Note: the PDK is modified. The flow below ran on ASAP7 with modified .lib files, in which the cells' delays, pin capacitances and power were randomly rescaled. The results are therefore not those of the original ASAP7. The other PDK files (.lef, .gds, wire RC) are unchanged.

[config.mk]
export PLATFORM = asap7
export DESIGN_NAME = tone_decoder
export DESIGN_NICKNAME = d
export VERILOG_FILES = /design/src/rtl/tone_decoder.sv
export SDC_FILE = /design/constraint.sdc
export NUM_CORES = 1
export LEC_CHECK = 0
export ABC_AREA = 1
export BUFFER_PORTS_ARGS = -buffer_cell BUFx2_ASAP7_75t_R
export CORE_MARGIN = 1.2
export CORE_UTILIZATION = 42
export CORNER = TC
export DETAILED_ROUTE_END_ITERATION = 7
export GPL_TIMING_DRIVEN = 0
export SKIP_LAST_GASP = 1
export SYNTH_ARGS = -nofsm -noshare
export SYNTH_HDL_FRONTEND = slang
export SYNTH_SLANG_ARGS = --single-unit
export TC_NLDM_LIB_FILES = /design/modified/asap7sc7p5t_AO_RVT_TT_nldm_211120.lib /design/modified/asap7sc7p5t_INVBUF_RVT_TT_nldm_220122.lib /design/modified/asap7sc7p5t_OA_RVT_TT_nldm_211120.lib /design/modified/asap7sc7p5t_SIMPLE_RVT_TT_nldm_211120.lib /design/modified/asap7sc7p5t_SEQ_RVT_TT_nldm_220123.lib
[constraint.sdc]
# times in ps, capacitances in fF
create_clock -name clk_50MHz -period 550 [get_ports clk_50MHz]
set_input_delay 27.5 -clock clk_50MHz [delete_from_list [all_inputs] [get_ports clk_50MHz]]
set_output_delay 27.5 -clock clk_50MHz [all_outputs]
set_load 2 [all_outputs]
[src/rtl/tone_decoder.sv]
// Tone decoder: measures the rising-edge period of a square-wave tone in clock cycles
// and locks onto one of four notes (00 C4, 01 E4, 10 Ab4, 11 C5) after MATCH_CNT
// consecutive in-band periods of the same note.
module tone_decoder #(
  parameter int unsigned P_C4      = 191571,
  parameter int unsigned P_E4      = 151976,
  parameter int unsigned P_AB4     = 120482,
  parameter int unsigned P_C5      = 95602,
  parameter int unsigned TOL       = 4000,
  parameter int unsigned MATCH_CNT = 3,
  parameter int unsigned TIMEOUT   = 250000
) (
  input  logic        clk_50MHz,
  input  logic        reset_button,
  input  logic        tone_in,
  output logic [1:0]  note,
  output logic        note_valid,
  output logic [17:0] period,
  output logic        period_stb
);

  localparam logic [17:0] TimeoutCnt = 18'(TIMEOUT);
  localparam logic [2:0]  MatchCnt   = 3'(MATCH_CNT);

  // Inclusive band limits around each nominal period
  localparam logic [17:0] LoC4  = 18'(P_C4 - TOL);
  localparam logic [17:0] HiC4  = 18'(P_C4 + TOL);
  localparam logic [17:0] LoE4  = 18'(P_E4 - TOL);
  localparam logic [17:0] HiE4  = 18'(P_E4 + TOL);
  localparam logic [17:0] LoAb4 = 18'(P_AB4 - TOL);
  localparam logic [17:0] HiAb4 = 18'(P_AB4 + TOL);
  localparam logic [17:0] LoC5  = 18'(P_C5 - TOL);
  localparam logic [17:0] HiC5  = 18'(P_C5 + TOL);

  typedef enum logic [1:0] {
    StIdle,
    StArm,
    StTrack,
    StLock
  } state_e;

  state_e      r_state;
  state_e      w_state_d;
  logic        r_sync1;
  logic        r_sync2;
  logic        r_sync_prev;
  logic        r_edge;
  logic [17:0] r_cnt;
  logic [2:0]  r_run;
  logic [2:0]  w_run_d;
  logic [1:0]  r_cand;
  logic [1:0]  w_cand_d;
  logic [1:0]  r_note;
  logic [1:0]  w_note_d;
  logic        r_valid;
  logic        w_valid_d;
  logic [17:0] r_period;
  logic [17:0] w_period_d;
  logic        r_stb;
  logic        w_stb_d;

  logic        w_hit;
  logic [1:0]  w_cls;
  logic        w_timeout;
  logic [2:0]  w_run_inc;

  // Synchronise the tone, then register a one-cycle rising-edge pulse
  always_ff @(posedge clk_50MHz or posedge reset_button) begin
    if (reset_button) begin
      r_sync1     <= 1'b0;
      r_sync2     <= 1'b0;
      r_sync_prev <= 1'b0;
      r_edge      <= 1'b0;
    end else begin
      r_sync1     <= tone_in;
      r_sync2     <= r_sync1;
      r_sync_prev <= r_sync2;
      r_edge      <= r_sync2 & ~r_sync_prev;
    end
  end

  // Edge-to-edge cycle counter, restarts at 1 on each edge and saturates at TIMEOUT
  always_ff @(posedge clk_50MHz or posedge reset_button) begin
    if (reset_button) begin
      r_cnt <= '0;
    end else if (r_edge) begin
      r_cnt <= 18'd1;
    end else if (r_cnt != TimeoutCnt) begin
      r_cnt <= r_cnt + 18'd1;
    end
  end

  // Classify the count at the current edge into a note band
  always_comb begin
    w_hit = 1'b1;
    w_cls = 2'b00;
    if (r_cnt >= LoC4 && r_cnt <= HiC4) begin
      w_cls = 2'b00;
    end else if (r_cnt >= LoE4 && r_cnt <= HiE4) begin
      w_cls = 2'b01;
    end else if (r_cnt >= LoAb4 && r_cnt <= HiAb4) begin
      w_cls = 2'b10;
    end else if (r_cnt >= LoC5 && r_cnt <= HiC5) begin
      w_cls = 2'b11;
    end else begin
      w_hit = 1'b0;
    end
  end

  assign w_timeout = (r_cnt == TimeoutCnt) && (r_state != StIdle);
  assign w_run_inc = r_run + 3'd1;

  // Next-state logic: timeout has priority over a coincident edge
  always_comb begin
    w_state_d  = r_state;
    w_run_d    = r_run;
    w_cand_d   = r_cand;
    w_note_d   = r_note;
    w_valid_d  = r_valid;
    w_period_d = r_period;
    w_stb_d    = 1'b0;
    if (w_timeout) begin
      w_valid_d  = 1'b0;
      w_run_d    = 3'd0;
      w_period_d = TimeoutCnt;
      w_stb_d    = 1'b1;
      // A coincident edge still serves as the new reference
      w_state_d  = r_edge ? StArm : StIdle;
    end else if (r_edge) begin
      unique case (r_state)
        StIdle: begin
          w_state_d = StArm;
        end
        StArm: begin
          w_period_d = r_cnt;
          w_stb_d    = 1'b1;
          if (w_hit) begin
            w_run_d  = 3'd1;
            w_cand_d = w_cls;
            if (MatchCnt == 3'd1) begin
              w_state_d = StLock;
              w_note_d  = w_cls;
              w_valid_d = 1'b1;
            end else begin
              w_state_d = StTrack;
            end
          end
        end
        StTrack: begin
          w_period_d = r_cnt;
          w_stb_d    = 1'b1;
          if (w_hit && w_cls == r_cand) begin
            w_run_d = w_run_inc;
            if (w_run_inc == MatchCnt) begin
              w_state_d = StLock;
              w_note_d  = r_cand;
              w_valid_d = 1'b1;
            end
          end else if (w_hit) begin
            w_cand_d = w_cls;
            w_run_d  = 3'd1;
          end else begin
            w_state_d = StArm;
            w_run_d   = 3'd0;
          end
        end
        StLock: begin
          w_period_d = r_cnt;
          w_stb_d    = 1'b1;
          if (w_hit && w_cls != r_note) begin
            w_cand_d = w_cls;
            w_run_d  = 3'd1;
            if (MatchCnt == 3'd1) begin
              // Single-period lock re-locks immediately on the new note
              w_note_d = w_cls;
            end else begin
              w_valid_d = 1'b0;
              w_state_d = StTrack;
            end
          end else if (!w_hit) begin
            w_valid_d = 1'b0;
            w_run_d   = 3'd0;
            w_state_d = StArm;
          end
        end
        default: begin
          w_state_d = StIdle;
        end
      endcase
    end
  end

  // State, decoded note and period registers
  always_ff @(posedge clk_50MHz or posedge reset_button) begin
    if (reset_button) begin
      r_state  <= StIdle;
      r_run    <= 3'd0;
      r_cand   <= 2'b00;
      r_note   <= 2'b00;
      r_valid  <= 1'b0;
      r_period <= '0;
      r_stb    <= 1'b0;
    end else begin
      r_state  <= w_state_d;
      r_run    <= w_run_d;
      r_cand   <= w_cand_d;
      r_note   <= w_note_d;
      r_valid  <= w_valid_d;
      r_period <= w_period_d;
      r_stb    <= w_stb_d;
    end
  end

  assign note       = r_note;
  assign note_valid = r_valid;
  assign period     = r_period;
  assign period_stb = r_stb;

endmodule

[asap7_excerpts/config.mk]
# Some lines of asap7/config.mk
# A value set with ?= is a default, which the design's own settings replace.
export DONT_USE_CELLS          = *x1p*_ASAP7* *xp*_ASAP7*
export DONT_USE_CELLS          += SDF* ICG*
export IO_PLACER_H             ?= M4
export IO_PLACER_V             ?= M5
export MIN_ROUTING_LAYER       ?= M2
export MIN_CLK_ROUTING_LAYER   ?= M4
export MAX_ROUTING_LAYER       ?= M7
[asap7_excerpts/tech.lef]
# Some lines of asap7/lef/asap7_tech_1x_201209.lef
LAYER M1
  TYPE ROUTING ;
  DIRECTION VERTICAL ;
  PITCH 0.036 ;
  WIDTH 0.018 ;
END M1
LAYER M2
  TYPE ROUTING ;
  DIRECTION HORIZONTAL ;
  WIDTH 0.018 ;
  PITCH 0.045 0.036 ;
END M2
LAYER M3
  TYPE ROUTING ;
  DIRECTION VERTICAL ;
  PITCH 0.036 ;
  WIDTH 0.018 ;
END M3
LAYER M4
  TYPE ROUTING ;
  DIRECTION HORIZONTAL ;
  PITCH 0.048 ;
  WIDTH 0.024 ;
END M4
LAYER M5
  TYPE ROUTING ;
  DIRECTION VERTICAL ;
  PITCH 0.048 ;
  WIDTH 0.024 ;
END M5
LAYER M6
  TYPE ROUTING ;
  DIRECTION HORIZONTAL ;
  PITCH 0.064 ;
  WIDTH 0.032 ;
END M6
LAYER M7
  TYPE ROUTING ;
  DIRECTION VERTICAL ;
  PITCH 0.064 ;
  WIDTH 0.032 ;
  TYPE ROUTING ;
  DIRECTION VERTICAL ;
END M7
# Some lines of asap7/lef/asap7sc7p5t_28_R_1x_220121a.lef
SITE asap7sc7p5t
  CLASS CORE ;
  SIZE 0.054 BY 0.270 ;
END asap7sc7p5t
[asap7_excerpts/setRC.tcl]
# Some lines of asap7/setRC.tcl
# Resistance in kohm and capacitance in fF, per um of wire. Final timing uses extracted values instead.
set_layer_rc -layer M2 -resistance 4.62311E-02 -capacitance 1.84542E-01
set_layer_rc -layer M3 -resistance 3.63251E-02 -capacitance 1.53955E-01
set_layer_rc -layer M4 -resistance 2.03083E-02 -capacitance 1.89434E-01
set_layer_rc -layer M5 -resistance 1.93005E-02 -capacitance 1.71593E-01
set_layer_rc -layer M6 -resistance 1.18619E-02 -capacitance 1.76146E-01
set_layer_rc -layer M7 -resistance 1.25311E-02 -capacitance 1.47030E-01
set_wire_rc -signal -resistance 3.23151E-02 -capacitance 1.73323E-01
set_wire_rc -clock -resistance 5.13971E-02 -capacitance 1.44549E-01
[asap7_excerpts/modified/cells.lib]
/* modified .lib (not the original values) */
/* An excerpt, not the whole library; the values are the modified ones that the flow read. Cells:
   for some kinds of gate, the type with the most instances after synthesis. It also covers part of
   the worst setup path after layout. Some of that path's arcs have their delay table, with only the
   index points near the path's slews and loads. Where several tables fit an arc's edges, the
   slowest sets its delay; tables that set no delay on this path are left out. Further tables are
   examples, with their first few index points only. Units and nominal conditions, the same in each
   file, are given once. Other cells, attributes and tables are omitted. */
/* /design/modified/asap7sc7p5t_AO_RVT_TT_nldm_211120.lib (modified) */
library (asap7sc7p5t_AO_RVT_TT_nldm_211120) {
  delay_model : table_lookup;
  capacitive_load_unit (1,ff);
  leakage_power_unit : "1pW";
  time_unit : "1ps";
  voltage_unit : "1V";
  input_threshold_pct_fall : 50;
  input_threshold_pct_rise : 50;
  nom_voltage : 0.7;
  output_threshold_pct_fall : 50;
  output_threshold_pct_rise : 50;
  slew_lower_threshold_pct_fall : 10;
  slew_lower_threshold_pct_rise : 10;
  slew_upper_threshold_pct_fall : 90;
  slew_upper_threshold_pct_rise : 90;
  lu_table_template (delay_template_7x7_x1) {
    variable_1 : input_net_transition;
    variable_2 : total_output_net_capacitance;
  }
  cell (AO21x1_ASAP7_75t_R) {
    area : 0.08748;
    leakage_power () {
      value : 186.853;
    }
    pin (Y) {
      direction : output;
      function : "(A1 * A2) + (B)";
      timing () {
        related_pin : "A1";
        timing_sense : positive_unate;
        timing_type : combinational;
        cell_rise (delay_template_7x7_x1) {
          index_1 ("5, 10, 20");
          index_2 ("0.72, 1.44");
          values ( \
            "26.589, 31.8078", \
            "28.3558, 33.572", \
            "31.6011, 36.8228" \
          );
        }
      }
    }
    pin (A1) {
      direction : input;
      capacitance : 0.417019;
    }
    pin (A2) {
      direction : input;
      capacitance : 0.427515;
    }
    pin (B) {
      direction : input;
      capacitance : 0.428053;
    }
  }
}
/* /design/modified/asap7sc7p5t_INVBUF_RVT_TT_nldm_220122.lib (modified) */
library (asap7sc7p5t_INVBUF_RVT_TT_nldm_211120) {
  lu_table_template (delay_template_7x7_x1) {
    variable_1 : input_net_transition;
    variable_2 : total_output_net_capacitance;
  }
  cell (BUFx3_ASAP7_75t_R) {
    area : 0.08748;
    leakage_power () {
      value : 306.954;
    }
    pin (Y) {
      direction : output;
      function : "A";
    }
    pin (A) {
      direction : input;
      capacitance : 0.516264;
    }
  }
  cell (BUFx6f_ASAP7_75t_R) {
    area : 0.1458;
    pin (Y) {
      direction : output;
      function : "A";
      timing () {
        related_pin : "A";
        timing_sense : positive_unate;
        timing_type : combinational;
        cell_rise (delay_template_7x7_x1) {
          index_1 ("10, 20, 40");
          index_2 ("5.76, 11.52");
          values ( \
            "24.299, 29.7925", \
            "28.5505, 34.0213", \
            "35.076, 40.6069" \
          );
        }
      }
    }
    pin (A) {
      direction : input;
      capacitance : 0.986353;
    }
  }
  cell (INVx1_ASAP7_75t_R) {
    area : 0.04374;
    leakage_power () {
      value : 79.2961;
    }
    pin (Y) {
      direction : output;
      function : "!A";
    }
    pin (A) {
      direction : input;
      capacitance : 0.483544;
    }
  }
  cell (INVx3_ASAP7_75t_R) {
    area : 0.0729;
    pin (Y) {
      direction : output;
      function : "!A";
      timing () {
        related_pin : "A";
        timing_sense : negative_unate;
        timing_type : combinational;
        cell_rise (delay_template_7x7_x1) {
          index_1 ("20, 40, 80");
          index_2 ("2.88, 5.76");
          values ( \
            "12.3609, 16.7491", \
            "16.7408, 22.7403", \
            "22.6349, 30.8797" \
          );
        }
      }
    }
    pin (A) {
      direction : input;
      capacitance : 1.37815;
    }
  }
}
/* /design/modified/asap7sc7p5t_OA_RVT_TT_nldm_211120.lib (modified) */
library (asap7sc7p5t_OA_RVT_TT_nldm_211120) {
  lu_table_template (delay_template_7x7_x1) {
    variable_1 : input_net_transition;
    variable_2 : total_output_net_capacitance;
  }
  power_lut_template (power_template_7x7_x1) {
    variable_1 : input_transition_time;
    variable_2 : total_output_net_capacitance;
  }
  cell (OAI21x1_ASAP7_75t_R) {
    area : 0.11664;
    leakage_power () {
      value : 326.398;
    }
    pin (Y) {
      direction : output;
      function : "(!A1 * !A2) + (!B)";
      timing () {
        related_pin : "A2";
        timing_sense : negative_unate;
        timing_type : combinational;
        cell_fall (delay_template_7x7_x1) {
          index_1 ("20, 40");
          index_2 ("0.72, 1.44");
          values ( \
            "9.45123, 11.4734", \
            "11.9528, 14.3955" \
          );
        }
      }
      timing () {
        related_pin : "B";
        timing_sense : negative_unate;
        timing_type : combinational;
        when : "(!A1 * A2)";
        cell_rise (delay_template_7x7_x1) {
          index_1 ("5, 10, 20");
          index_2 ("0.72, 1.44");
          values ( \
            "5.00114, 6.27439", \
            "6.46215, 7.84156", \
            "8.55134, 10.435" \
          );
        }
      }
      internal_power () {
        related_pin : "B";
        when : "(!A1 * A2)";
        rise_power (power_template_7x7_x1) {
          index_1 ("5, 10");
          index_2 ("0.72, 1.44, 2.88");
          values ( \
            "0.319615, 0.323048, 0.328564", \
            "0.310305, 0.316522, 0.318782" \
          );
        }
      }
    }
    pin (A1) {
      direction : input;
      capacitance : 1.01228;
    }
    pin (A2) {
      direction : input;
      capacitance : 0.866772;
    }
    pin (B) {
      direction : input;
      capacitance : 1.13813;
    }
  }
}
/* /design/modified/asap7sc7p5t_SIMPLE_RVT_TT_nldm_211120.lib (modified) */
library (asap7sc7p5t_SIMPLE_RVT_TT_nldm_211120) {
  lu_table_template (delay_template_7x7_x1) {
    variable_1 : input_net_transition;
    variable_2 : total_output_net_capacitance;
  }
  power_lut_template (power_template_7x7_x1) {
    variable_1 : input_transition_time;
    variable_2 : total_output_net_capacitance;
  }
  cell (AND3x1_ASAP7_75t_R) {
    area : 0.08748;
    leakage_power () {
      value : 172.3;
    }
    pin (Y) {
      direction : output;
      function : "(A * B * C)";
      timing () {
        related_pin : "A";
        timing_sense : positive_unate;
        timing_type : combinational;
        cell_rise (delay_template_7x7_x1) {
          index_1 ("5, 10");
          index_2 ("0.72, 1.44, 2.88");
          values ( \
            "21.9032, 25.6856, 32.1542", \
            "23.199, 27.0287, 33.423" \
          );
        }
      }
    }
    pin (A) {
      direction : input;
      capacitance : 0.465906;
    }
    pin (B) {
      direction : input;
      capacitance : 0.436882;
    }
    pin (C) {
      direction : input;
      capacitance : 0.436309;
    }
  }
  cell (NAND2x1_ASAP7_75t_R) {
    area : 0.08748;
    leakage_power () {
      value : 250.898;
    }
    pin (Y) {
      direction : output;
      function : "(!A) + (!B)";
      timing () {
        related_pin : "A";
        timing_sense : negative_unate;
        timing_type : combinational;
        cell_rise (delay_template_7x7_x1) {
          index_1 ("40, 80, 160");
          index_2 ("0.72, 1.44, 2.88");
          values ( \
            "18.1318, 21.5223, 27.3234", \
            "24.8125, 29.6204, 37.3593", \
            "34.3682, 40.9299, 51.4836" \
          );
        }
      }
      timing () {
        related_pin : "B";
        timing_sense : negative_unate;
        timing_type : combinational;
        cell_rise (delay_template_7x7_x1) {
          index_1 ("10, 20, 40");
          index_2 ("1.44, 2.88, 5.76");
          values ( \
            "11.1933, 16.186, 26.0034", \
            "14.2629, 19.2538, 29.0278", \
            "19.1355, 25.4033, 35.5438" \
          );
        }
      }
      internal_power () {
        related_pin : "B";
        rise_power (power_template_7x7_x1) {
          index_1 ("5, 10, 20");
          index_2 ("0.72, 1.44, 2.88");
          values ( \
            "0.11052, 0.114917, 0.118477", \
            "0.106172, 0.109617, 0.113601", \
            "0.101871, 0.104492, 0.108462" \
          );
        }
      }
    }
    pin (A) {
      direction : input;
      capacitance : 1.0793;
    }
    pin (B) {
      direction : input;
      capacitance : 1.07946;
    }
  }
  cell (NOR2x1_ASAP7_75t_R) {
    area : 0.08748;
    leakage_power () {
      value : 179.718;
    }
    pin (Y) {
      direction : output;
      function : "(!A * !B)";
      timing () {
        related_pin : "A";
        timing_sense : negative_unate;
        timing_type : combinational;
        cell_rise (delay_template_7x7_x1) {
          index_1 ("5, 10");
          index_2 ("0.72, 1.44");
          values ( \
            "14.0542, 18.3027", \
            "16.3311, 20.6131" \
          );
        }
      }
    }
    pin (A) {
      direction : input;
      capacitance : 0.851156;
    }
    pin (B) {
      direction : input;
      capacitance : 0.864603;
    }
  }
  cell (OR3x1_ASAP7_75t_R) {
    area : 0.08748;
    leakage_power () {
      value : 221.282;
    }
    pin (Y) {
      direction : output;
      function : "(A) + (B) + (C)";
      timing () {
        related_pin : "A";
        timing_sense : positive_unate;
        timing_type : combinational;
        cell_rise (delay_template_7x7_x1) {
          index_1 ("5, 10, 20");
          index_2 ("0.72, 1.44");
          values ( \
            "17.4292, 21.4382", \
            "19.6243, 23.6257", \
            "23.3906, 27.4017" \
          );
        }
      }
    }
    pin (A) {
      direction : input;
      capacitance : 0.473207;
    }
    pin (B) {
      direction : input;
      capacitance : 0.44245;
    }
    pin (C) {
      direction : input;
      capacitance : 0.442678;
    }
  }
  cell (TIEHIx1_ASAP7_75t_R) {
    area : 0.04374;
    leakage_power () {
      value : 1.37663;
    }
    pin (H) {
      direction : output;
      function : "1";
    }
  }
  cell (XOR2x2_ASAP7_75t_R) {
    area : 0.16038;
    leakage_power () {
      value : 423.552;
    }
    pin (Y) {
      direction : output;
      function : "(A * !B) + (!A * B)";
      timing () {
        related_pin : "A";
        timing_sense : positive_unate;
        timing_type : combinational;
        when : "!B";
        cell_rise (delay_template_7x7_x1) {
          index_1 ("5, 10");
          index_2 ("1.44, 2.88, 5.76");
          values ( \
            "24.6371, 28.8155, 35.9765", \
            "25.9273, 30.1028, 37.2637" \
          );
        }
      }
    }
    pin (A) {
      direction : input;
      capacitance : 0.810337;
    }
    pin (B) {
      direction : input;
      capacitance : 0.855387;
    }
  }
}
/* /design/modified/asap7sc7p5t_SEQ_RVT_TT_nldm_220123.lib (modified) */
library (asap7sc7p5t_SEQ_RVT_TT_nldm_220123) {
  lu_table_template (delay_template_7x7) {
    variable_1 : input_net_transition;
    variable_2 : total_output_net_capacitance;
  }
  power_lut_template (passive_power_template_7x1) {
    variable_1 : input_transition_time;
  }
  cell (DFFASRHQNx1_ASAP7_75t_R) {
    area : 0.37908;
    leakage_power () {
      value : 528.056;
    }
    pin (QN) {
      direction : output;
      function : "IQN";
      timing () {
        related_pin : "CLK";
        timing_sense : non_unate;
        timing_type : rising_edge;
        cell_rise (delay_template_7x7) {
          index_1 ("10, 20, 40");
          index_2 ("0.72, 1.44");
          values ( \
            "63.6128, 69.8347", \
            "67.6393, 73.882", \
            "74.3342, 80.5578" \
          );
        }
      }
    }
    pin (CLK) {
      direction : input;
      capacitance : 0.499931;
      internal_power () {
        when : "(!D * !RESETN * !SETN * !QN)";
        rise_power (passive_power_template_7x1) {
          index_1 ("5, 10, 20");
          values ( \
            "0.144188, 0.142618, 0.139983" \
          );
        }
      }
    }
    pin (D) {
      direction : input;
      capacitance : 0.606613;
    }
    pin (RESETN) {
      direction : input;
      capacitance : 0.798973;
    }
    pin (SETN) {
      direction : input;
      capacitance : 1.16581;
    }
    ff (IQN,IQNN) {
      clear : "!SETN";
      clocked_on : "CLK";
      next_state : "!D";
      preset : "!RESETN";
    }
  }
}
Results with the modified .lib:
Word-level counts from Yosys, hierarchy flattened
Cells that the tools add are included.
{ "word_totals": {"regBits": 51, "input_bits": 3} }
{ "op_classes": {"add_sub_neg": 2, "order_cmp": 8, "n_eq_ne": 15, "mux": 44, "bitwise_logic": 3, "n_reduce_logical": 22} }
{ "ops": {"columns": ["operator", "n"], "rows": [
  ["18-bit 2-to-1 mux", 5],
  ["18-bit by 17-bit greater-or-equal comparator with 1-bit output, second input constant", 2],
  ["18-bit greater-or-equal comparator, second input constant", 2],
  ["18-bit by 17-bit less-or-equal comparator with 1-bit output, second input constant", 2],
  ["18-bit less-or-equal comparator, second input constant", 2],
  ["2-bit 2-to-1 mux", 14],
  ["18-bit by 1-bit adder with 18-bit output, second input constant", 1],
  ["18-bit == test, second input constant", 1],
  ["3-bit 2-to-1 mux", 6],
  ["18-bit != test, second input constant", 1],
  ["1-bit 2-to-1 mux", 15],
  ["5-bit AND reduction", 3],
  ["3-bit != test, second input constant", 3],
  ["3-bit one-hot mux with 3 select lines", 1],
  ["4-bit != test, second input constant", 2],
  ["2-bit one-hot mux with 4 select lines", 1],
  ["2-bit nonzero test", 4],
  ["1-bit logical AND", 7],
  ["2-bit one-hot mux with 3 select lines", 1],
  ["3-bit nonzero test", 2],
  ["2-bit == test, second input constant", 2],
  ["2-bit != test, second input constant", 2],
  ["4-bit AND reduction", 1],
  ["4-bit nonzero test", 1],
  ["other kinds (12)", 13]
]} }

Depth between registers and ports, before layout
{ "depth": {"word_depth": 12, "mapped_depth": 21} }

Worst setup path after synthesis
OpenSTA, ideal clock, no wires.
{ "synth_path": {"path_type": "reg2reg", "from": "register r_cnt[5]", "to": "register r_note[1], in the netlist note[1]", "setup_time_ps": 33.9, "arrival_ps": 368.8, "setup_slack_ps": 147.4, "path_stages_with_launch": 19, "path_buffers": 1, "period_less_slack_ps": 402.6, "cell_sequence": "DFFASRHQNx1 BUFx12f NAND2x1 OAI22x1 NAND2x1 INVx1 OAI21x1 INVx1 OAI21x1 OAI21x1 INVx3 OAI21x1 NAND2x1 INVx2 NAND2x1 INVx2 NAND3x1 NAND2x1 OAI21x1"} }
{ "synth_between": {"elab_chain_cells": 9, "word_cells_on_any_way": 26} }
{ "synth_lines": {"columns": ["item", "line", "rtl"], "rows": [
  ["start, declared", "48", "logic [17:0] r_cnt;"],
  ["start signal, assigned", "89", "r_cnt <= r_cnt + 18'd1;"],
  ["18-bit by 17-bit greater-or-equal comparator with 1-bit output or 18-bit by 17-bit less-or-equal comparator with 1-bit output (tied branches)", "103", "end else if (r_cnt >= LoC5 && r_cnt <= HiC5) begin"],
  ["1-bit logical AND", "103", null],
  ["2-bit 2-to-1 mux", "103", null],
  ["2-bit 2-to-1 mux", "101", "end else if (r_cnt >= LoAb4 && r_cnt <= HiAb4) begin"],
  ["2-bit 2-to-1 mux", "99", "end else if (r_cnt >= LoE4 && r_cnt <= HiE4) begin"],
  ["2-bit 2-to-1 mux", "97", "if (r_cnt >= LoC4 && r_cnt <= HiC4) begin"],
  ["2-bit == test", "152", "if (w_hit && w_cls == r_cand) begin"],
  ["1-bit logical AND", "152", null],
  ["5-bit AND reduction (no source line) *", null, null],
  ["end signal, assigned", "207", "r_note <= w_note_d;"],
  ["end, declared", "53", "logic [1:0] r_note;"]
]} }
Mark *: on every way between the ends. The rest lies on a longest branch, timed or not.
A chain may end at the register's enable or synchronous reset.

Final worst setup path
{ "layout_path": {"from": "register r_cnt[9]", "to": "register r_note[0], in the netlist note[0]"} }
The elaborated chain is that of the path after synthesis.

Use of the excerpt's cells after synthesis
{ "synth_cell_usage": {"columns": ["cell_type", "n", "total_area_um2"], "rows": [
  ["INVx1", 128, 5.599],
  ["NAND2x1", 91, 7.961],
  ["DFFASRHQNx1", 51, 19.333],
  ["OAI21x1", 50, 5.832],
  ["AO21x1", 32, 2.799],
  ["AND3x1", 28, 2.449],
  ["BUFx3", 18, 1.575],
  ["NOR2x1", 17, 1.487],
  ["OR3x1", 12, 1.050],
  ["BUFx6f", 8, 1.166],
  ["XOR2x2", 2, 0.321],
  ["INVx3", 1, 0.073],
  ["TIEHIx1", 1, 0.044],
  ["types not in the excerpt (20)", 93, 10.731],
  ["total", 532, 60.420]
]} }

Cell delays on the worst setup path of the routed design
Loads are pin plus wire capacitance. Wire resistance can move a delay away from a plain table lookup.
{ "layout_path_start": {"path_type": "reg2reg", "launch_clk_at_ps": 76.8} }
{ "layout_path_arcs": {"columns": ["cell_type", "arc", "edges", "wire_delay_in_ps", "input_slew_ps", "load_fF", "arc_delay_ps"], "rows": [
  ["DFFASRHQNx1", "CLK->QN", "rise->rise", 0.0, 36.2, 1.00, 75.4],
  ["BUFx6f", "A->Y", "rise->rise", 0.0, 25.8, 10.22, 33.3],
  ["INVx1", "A->Y", "rise->fall", 1.4, 27.9, 5.28, 28.0],
  ["NAND2x1", "A->Y", "fall->rise", 0.8, 41.4, 1.97, 23.9],
  ["INVx2", "A->Y", "rise->fall", 0.1, 25.9, 2.84, 13.7],
  ["NAND2x1", "B->Y", "fall->rise", 0.4, 15.5, 1.61, 13.4],
  ["INVx2", "A->Y", "rise->fall", 0.1, 21.2, 2.93, 12.9],
  ["OAI21x1", "B->Y", "fall->rise", 0.4, 14.6, 0.72, 7.4],
  ["INVx1", "A->Y", "rise->fall", 0.1, 13.3, 1.18, 10.0],
  ["OAI21x1", "A2->Y", "fall->rise", 0.1, 11.3, 1.44, 12.6],
  ["NAND2x1", "B->Y", "rise->fall", 0.2, 20.5, 1.60, 11.6],
  ["INVx1", "A->Y", "fall->rise", 0.1, 13.7, 1.04, 10.9],
  ["OAI21x1", "A1->Y", "rise->fall", 0.1, 13.0, 3.48, 14.8],
  ["INVx3", "A->Y", "fall->rise", 0.3, 32.9, 4.38, 17.9],
  ["OAI21x1", "A2->Y", "rise->fall", 0.3, 21.5, 1.23, 11.0],
  ["NAND2x1", "B->Y", "fall->rise", 0.1, 16.2, 4.96, 24.8],
  ["INVx2", "A->Y", "rise->fall", 0.8, 43.9, 3.34, 18.5],
  ["NAND2x1", "B->Y", "fall->rise", 0.2, 21.3, 2.36, 17.7],
  ["INVx2", "A->Y", "rise->fall", 0.2, 25.8, 2.57, 13.0],
  ["NAND3x1", "A->Y", "fall->rise", 0.2, 14.6, 4.79, 24.6],
  ["NAND2x1", "B->Y", "rise->fall", 1.3, 47.8, 1.20, 13.9],
  ["OAI21x1", "B->Y", "fall->rise", 0.1, 16.3, 0.80, 7.9]
]} }
{ "layout_path_end": {"arrival_ps": 501.7, "required_time_ps": 607.4, "setup_slack_ps": 105.7} }

Results with the modified .lib:
==> reports/summary.txt <==
Clock Latency Late Sink - 78 ps
M2 WL - 501 um
Die Ht - 14.4 um
core area - 139 sq um
Compound-Gate Fraction of Synth Area - 0.163
via count - 4214
gr usage total - 0.0700
area leader, netlist - DFFASRHQNx1
cell area after synthesis - 60.4 sq um
routed len/inst - 1.62 um
GR Layer Usage M4 - 0.0153
Netlist cell types - 33
Ys Warns - 1
sequential element share of the synthesized area - 0.320
asr flop ratio synth - 1.00
# Post-CTS Setup Buffers - 0
clock root buffer - BUFx4
n_diodes - 0
maximum VDD drop - 0.00143 V
Hold WS - 6.25 ps
max_cap viols - 0
critical path arrival - 502 ps
XOR/XNOR Fraction of Synth Area - 0.00796
CTS clk-pin slew, worst paths - 37 ps
H-tree Lvls - 2
filler instances - 807
total negative slack - 0 ps
grt total ovfl - 0
Top Usage Layer GRT - M2
post-route core utilization - 0.495
final setup fails - 0
startpoint types - flip-flop
most frequent cell after synthesis - INVx1
status - completed
Leak - 111 nW
PD cells - 3590 nW/um^2
clk buf depth - 2
drc violations - 0
unrepaired setup endpoints after global routing - false
non-filler instance count after layout - 705
post-DP HPWL - 915 um
Setup Skew - 5.13 ps
synth top area cells - DFFASRHQNx1, NAND2x1, OAI21x1, INVx1, NAND3x1
pre-CTS setup slack - 110 ps
area share of the largest cell type after synthesis - 0.320
Final Hold Viols - 0
Final min period - 444 ps
share of layout cells above drive strength 1 - 0.195
largest net degree at the start of global routing - 29
Worst Tran Pin Value - 124 ps
M4 WL - 63 um
initial drt markers - 51
largest family of logic cells by synthesized area - simple AND/OR/NAND/NOR gates
first-pass GRT wire length - 1.90 mm
Power Total - 0.246 mW
Design Area, Final - 68.6 sq um
synthesized area per cell - 0.114 sq um
M3 usage - 0.138
Fmax achieved - 2.25 GHz
Pins Over Slew Limit - 0
ANT nets after route - 0
initial core utilization - 0.436
Min-Delay Path Class - in -> async
Avg Vias per Cell - 5.98
CTS tree - done
top post-synthesis cells by count - INVx1, NAND2x1, DFFASRHQNx1
endpoint class of the critical path - flip-flop
register bit total from synthesis - 51
post-synthesis simple-gate area fraction - 0.322
period utilization - 0.808
crit path max fanout - 9
IO buf count - 24
die area - 207 sq um
row cnt - 43
clock sinks - 51
M3 wire length - 558 um
placer congestion estimate - 0.588
placed cell count - 693
width of the die - 14.4 um
CP required - 607 ps
Adder-Cell Fraction of Synth Area - 0
CTS Buf Count - 5
Cells after Synth - 532
Placed Area - 67.2 sq um
nets - 622
area occupied by registers - 19.3 sq um
Area Growth Syn to Fin - 13.5%
routing usage on M2 - 0.173
vias in the first global route - 3837
1st-pass router iterations - 4
post-layout worst setup margin - 106 ps
I/O pins - 25
Rel. slew slack - 0.611
Post-Route WL - 1.14 mm
critical path type - reg -> reg
Synth Flop Type - DFFASRHQNx1
multi-input logic area - 29.8 sq um
## metal layers
| metal | vias to the layer above | share of wire |
|---|---|---|
| M7 | - | 0 |
| M6 | 0 | 0 |
| M5 | 0 | 0.018 |
| M4 | 18 | 0.055 |
| M3 | 139 | 0.49 |
| M2 | 2348 | 0.44 |
| M1 | 1709 | - |
## area by class of cell
| class | count | share of cell area |
|---|---|---|
| Multi-Input combinational cell | 288 | 0.434 |
| Sequential cell | 51 | 0.282 |
| Inverter | 146 | 0.0978 |
| Buffer | 46 | 0.0665 |
| Tap cell | 86 | 0.0366 |
| Timing Repair Buffer | 30 | 0.0355 |
| Tie cell | 51 | 0.0325 |
| Clock buffer | 7 | 0.0151 |
## state kept, by name, summed over array words and instances, names as in the netlist
| register | cells |
|---|---|
| r_run | 3 |
| r_edge | 1 |
| period | 18 |
| r_cnt | 18 |
| r_sync2 | 1 |
| note_valid | 1 |
| period_stb | 1 |
| r_cand | 2 |
| r_state | 2 |
| r_sync1 | 1 |
| note | 2 |
| r_sync_prev | 1 |
## repair_timing
item / 4_1_cts / 5_1_grt
hold buffers: 5 / 0
gates resized for setup: 0 / 0
endpoints found under the hold margin: 24 / 0
## cells by family after synthesis
family                 after synthesis
AND/OR/NAND/NOR                    194
buffers and inverters              192
AO/OA/AOI/OAI                       91
flip-flops                          51
XOR/XNOR                             3
other                                1
## final timing paths
check | start | end | slack (ps) | cells after the start
max | r_cnt[9]$_DFFE_PP0P_ | note[0]$_DFFE_PP0P_ | 106 | 21
min | reset_button | note[1]$_DFFE_PP0P_ | 6 | 4
max reg2reg | r_cnt[9]$_DFFE_PP0P_ | note[0]$_DFFE_PP0P_ | 106 | 21
min reg2reg | r_sync1$_DFF_PP0_ | r_sync2$_DFF_PP0_ | 53 | 1
max in group asynchronous | reset_button | r_cnt[8]$_DFFE_PP0P_ | 442 | 5
min in group clk_50MHz | tone_in | r_sync1$_DFF_PP0_ | 12 | 4
## cells in the final DEF (no fill, tap or decap), types with 17 or more instances in the layout
| master | n |
|---|---|
| BUFx2 | 44 |
| INVx1 | 127 |
| NAND2x1 | 91 |
| NOR2x1 | 17 |
| DFFASRHQNx1 | 51 |
| AND3x1 | 28 |
| TIEHIx1 | 51 |
| AO21x1 | 32 |
| OAI21x1 | 50 |
| BUFx3 | 19 |
| NAND3x1 | 23 |
| INVx2 | 17 |
## critical path, stage by stage, from the launching register on
cell,delay (ps)
DFFASRHQNx1,75
BUFx6f,33
INVx1,28
NAND2x1,24
INVx2,14
NAND2x1,13
INVx2,13
OAI21x1,7
INVx1,10
OAI21x1,13
NAND2x1,12
INVx1,11
OAI21x1,15
INVx3,18
OAI21x1,11
NAND2x1,25
INVx2,18
NAND2x1,18
INVx2,13
NAND3x1,25
NAND2x1,14
OAI21x1,8
## power by group
part / internal [mW] / switching (mW) / leakage [nW]
registers: 0.0478 / 0.00364 / 14.0
clock network: 0.0327 / 0.0353 / 2.12
logic: 0.0395 / 0.0872 / 94.9
total: 0.120 / 0.126 / 111
No activity file was read; power rests on OpenSTA's default activity.
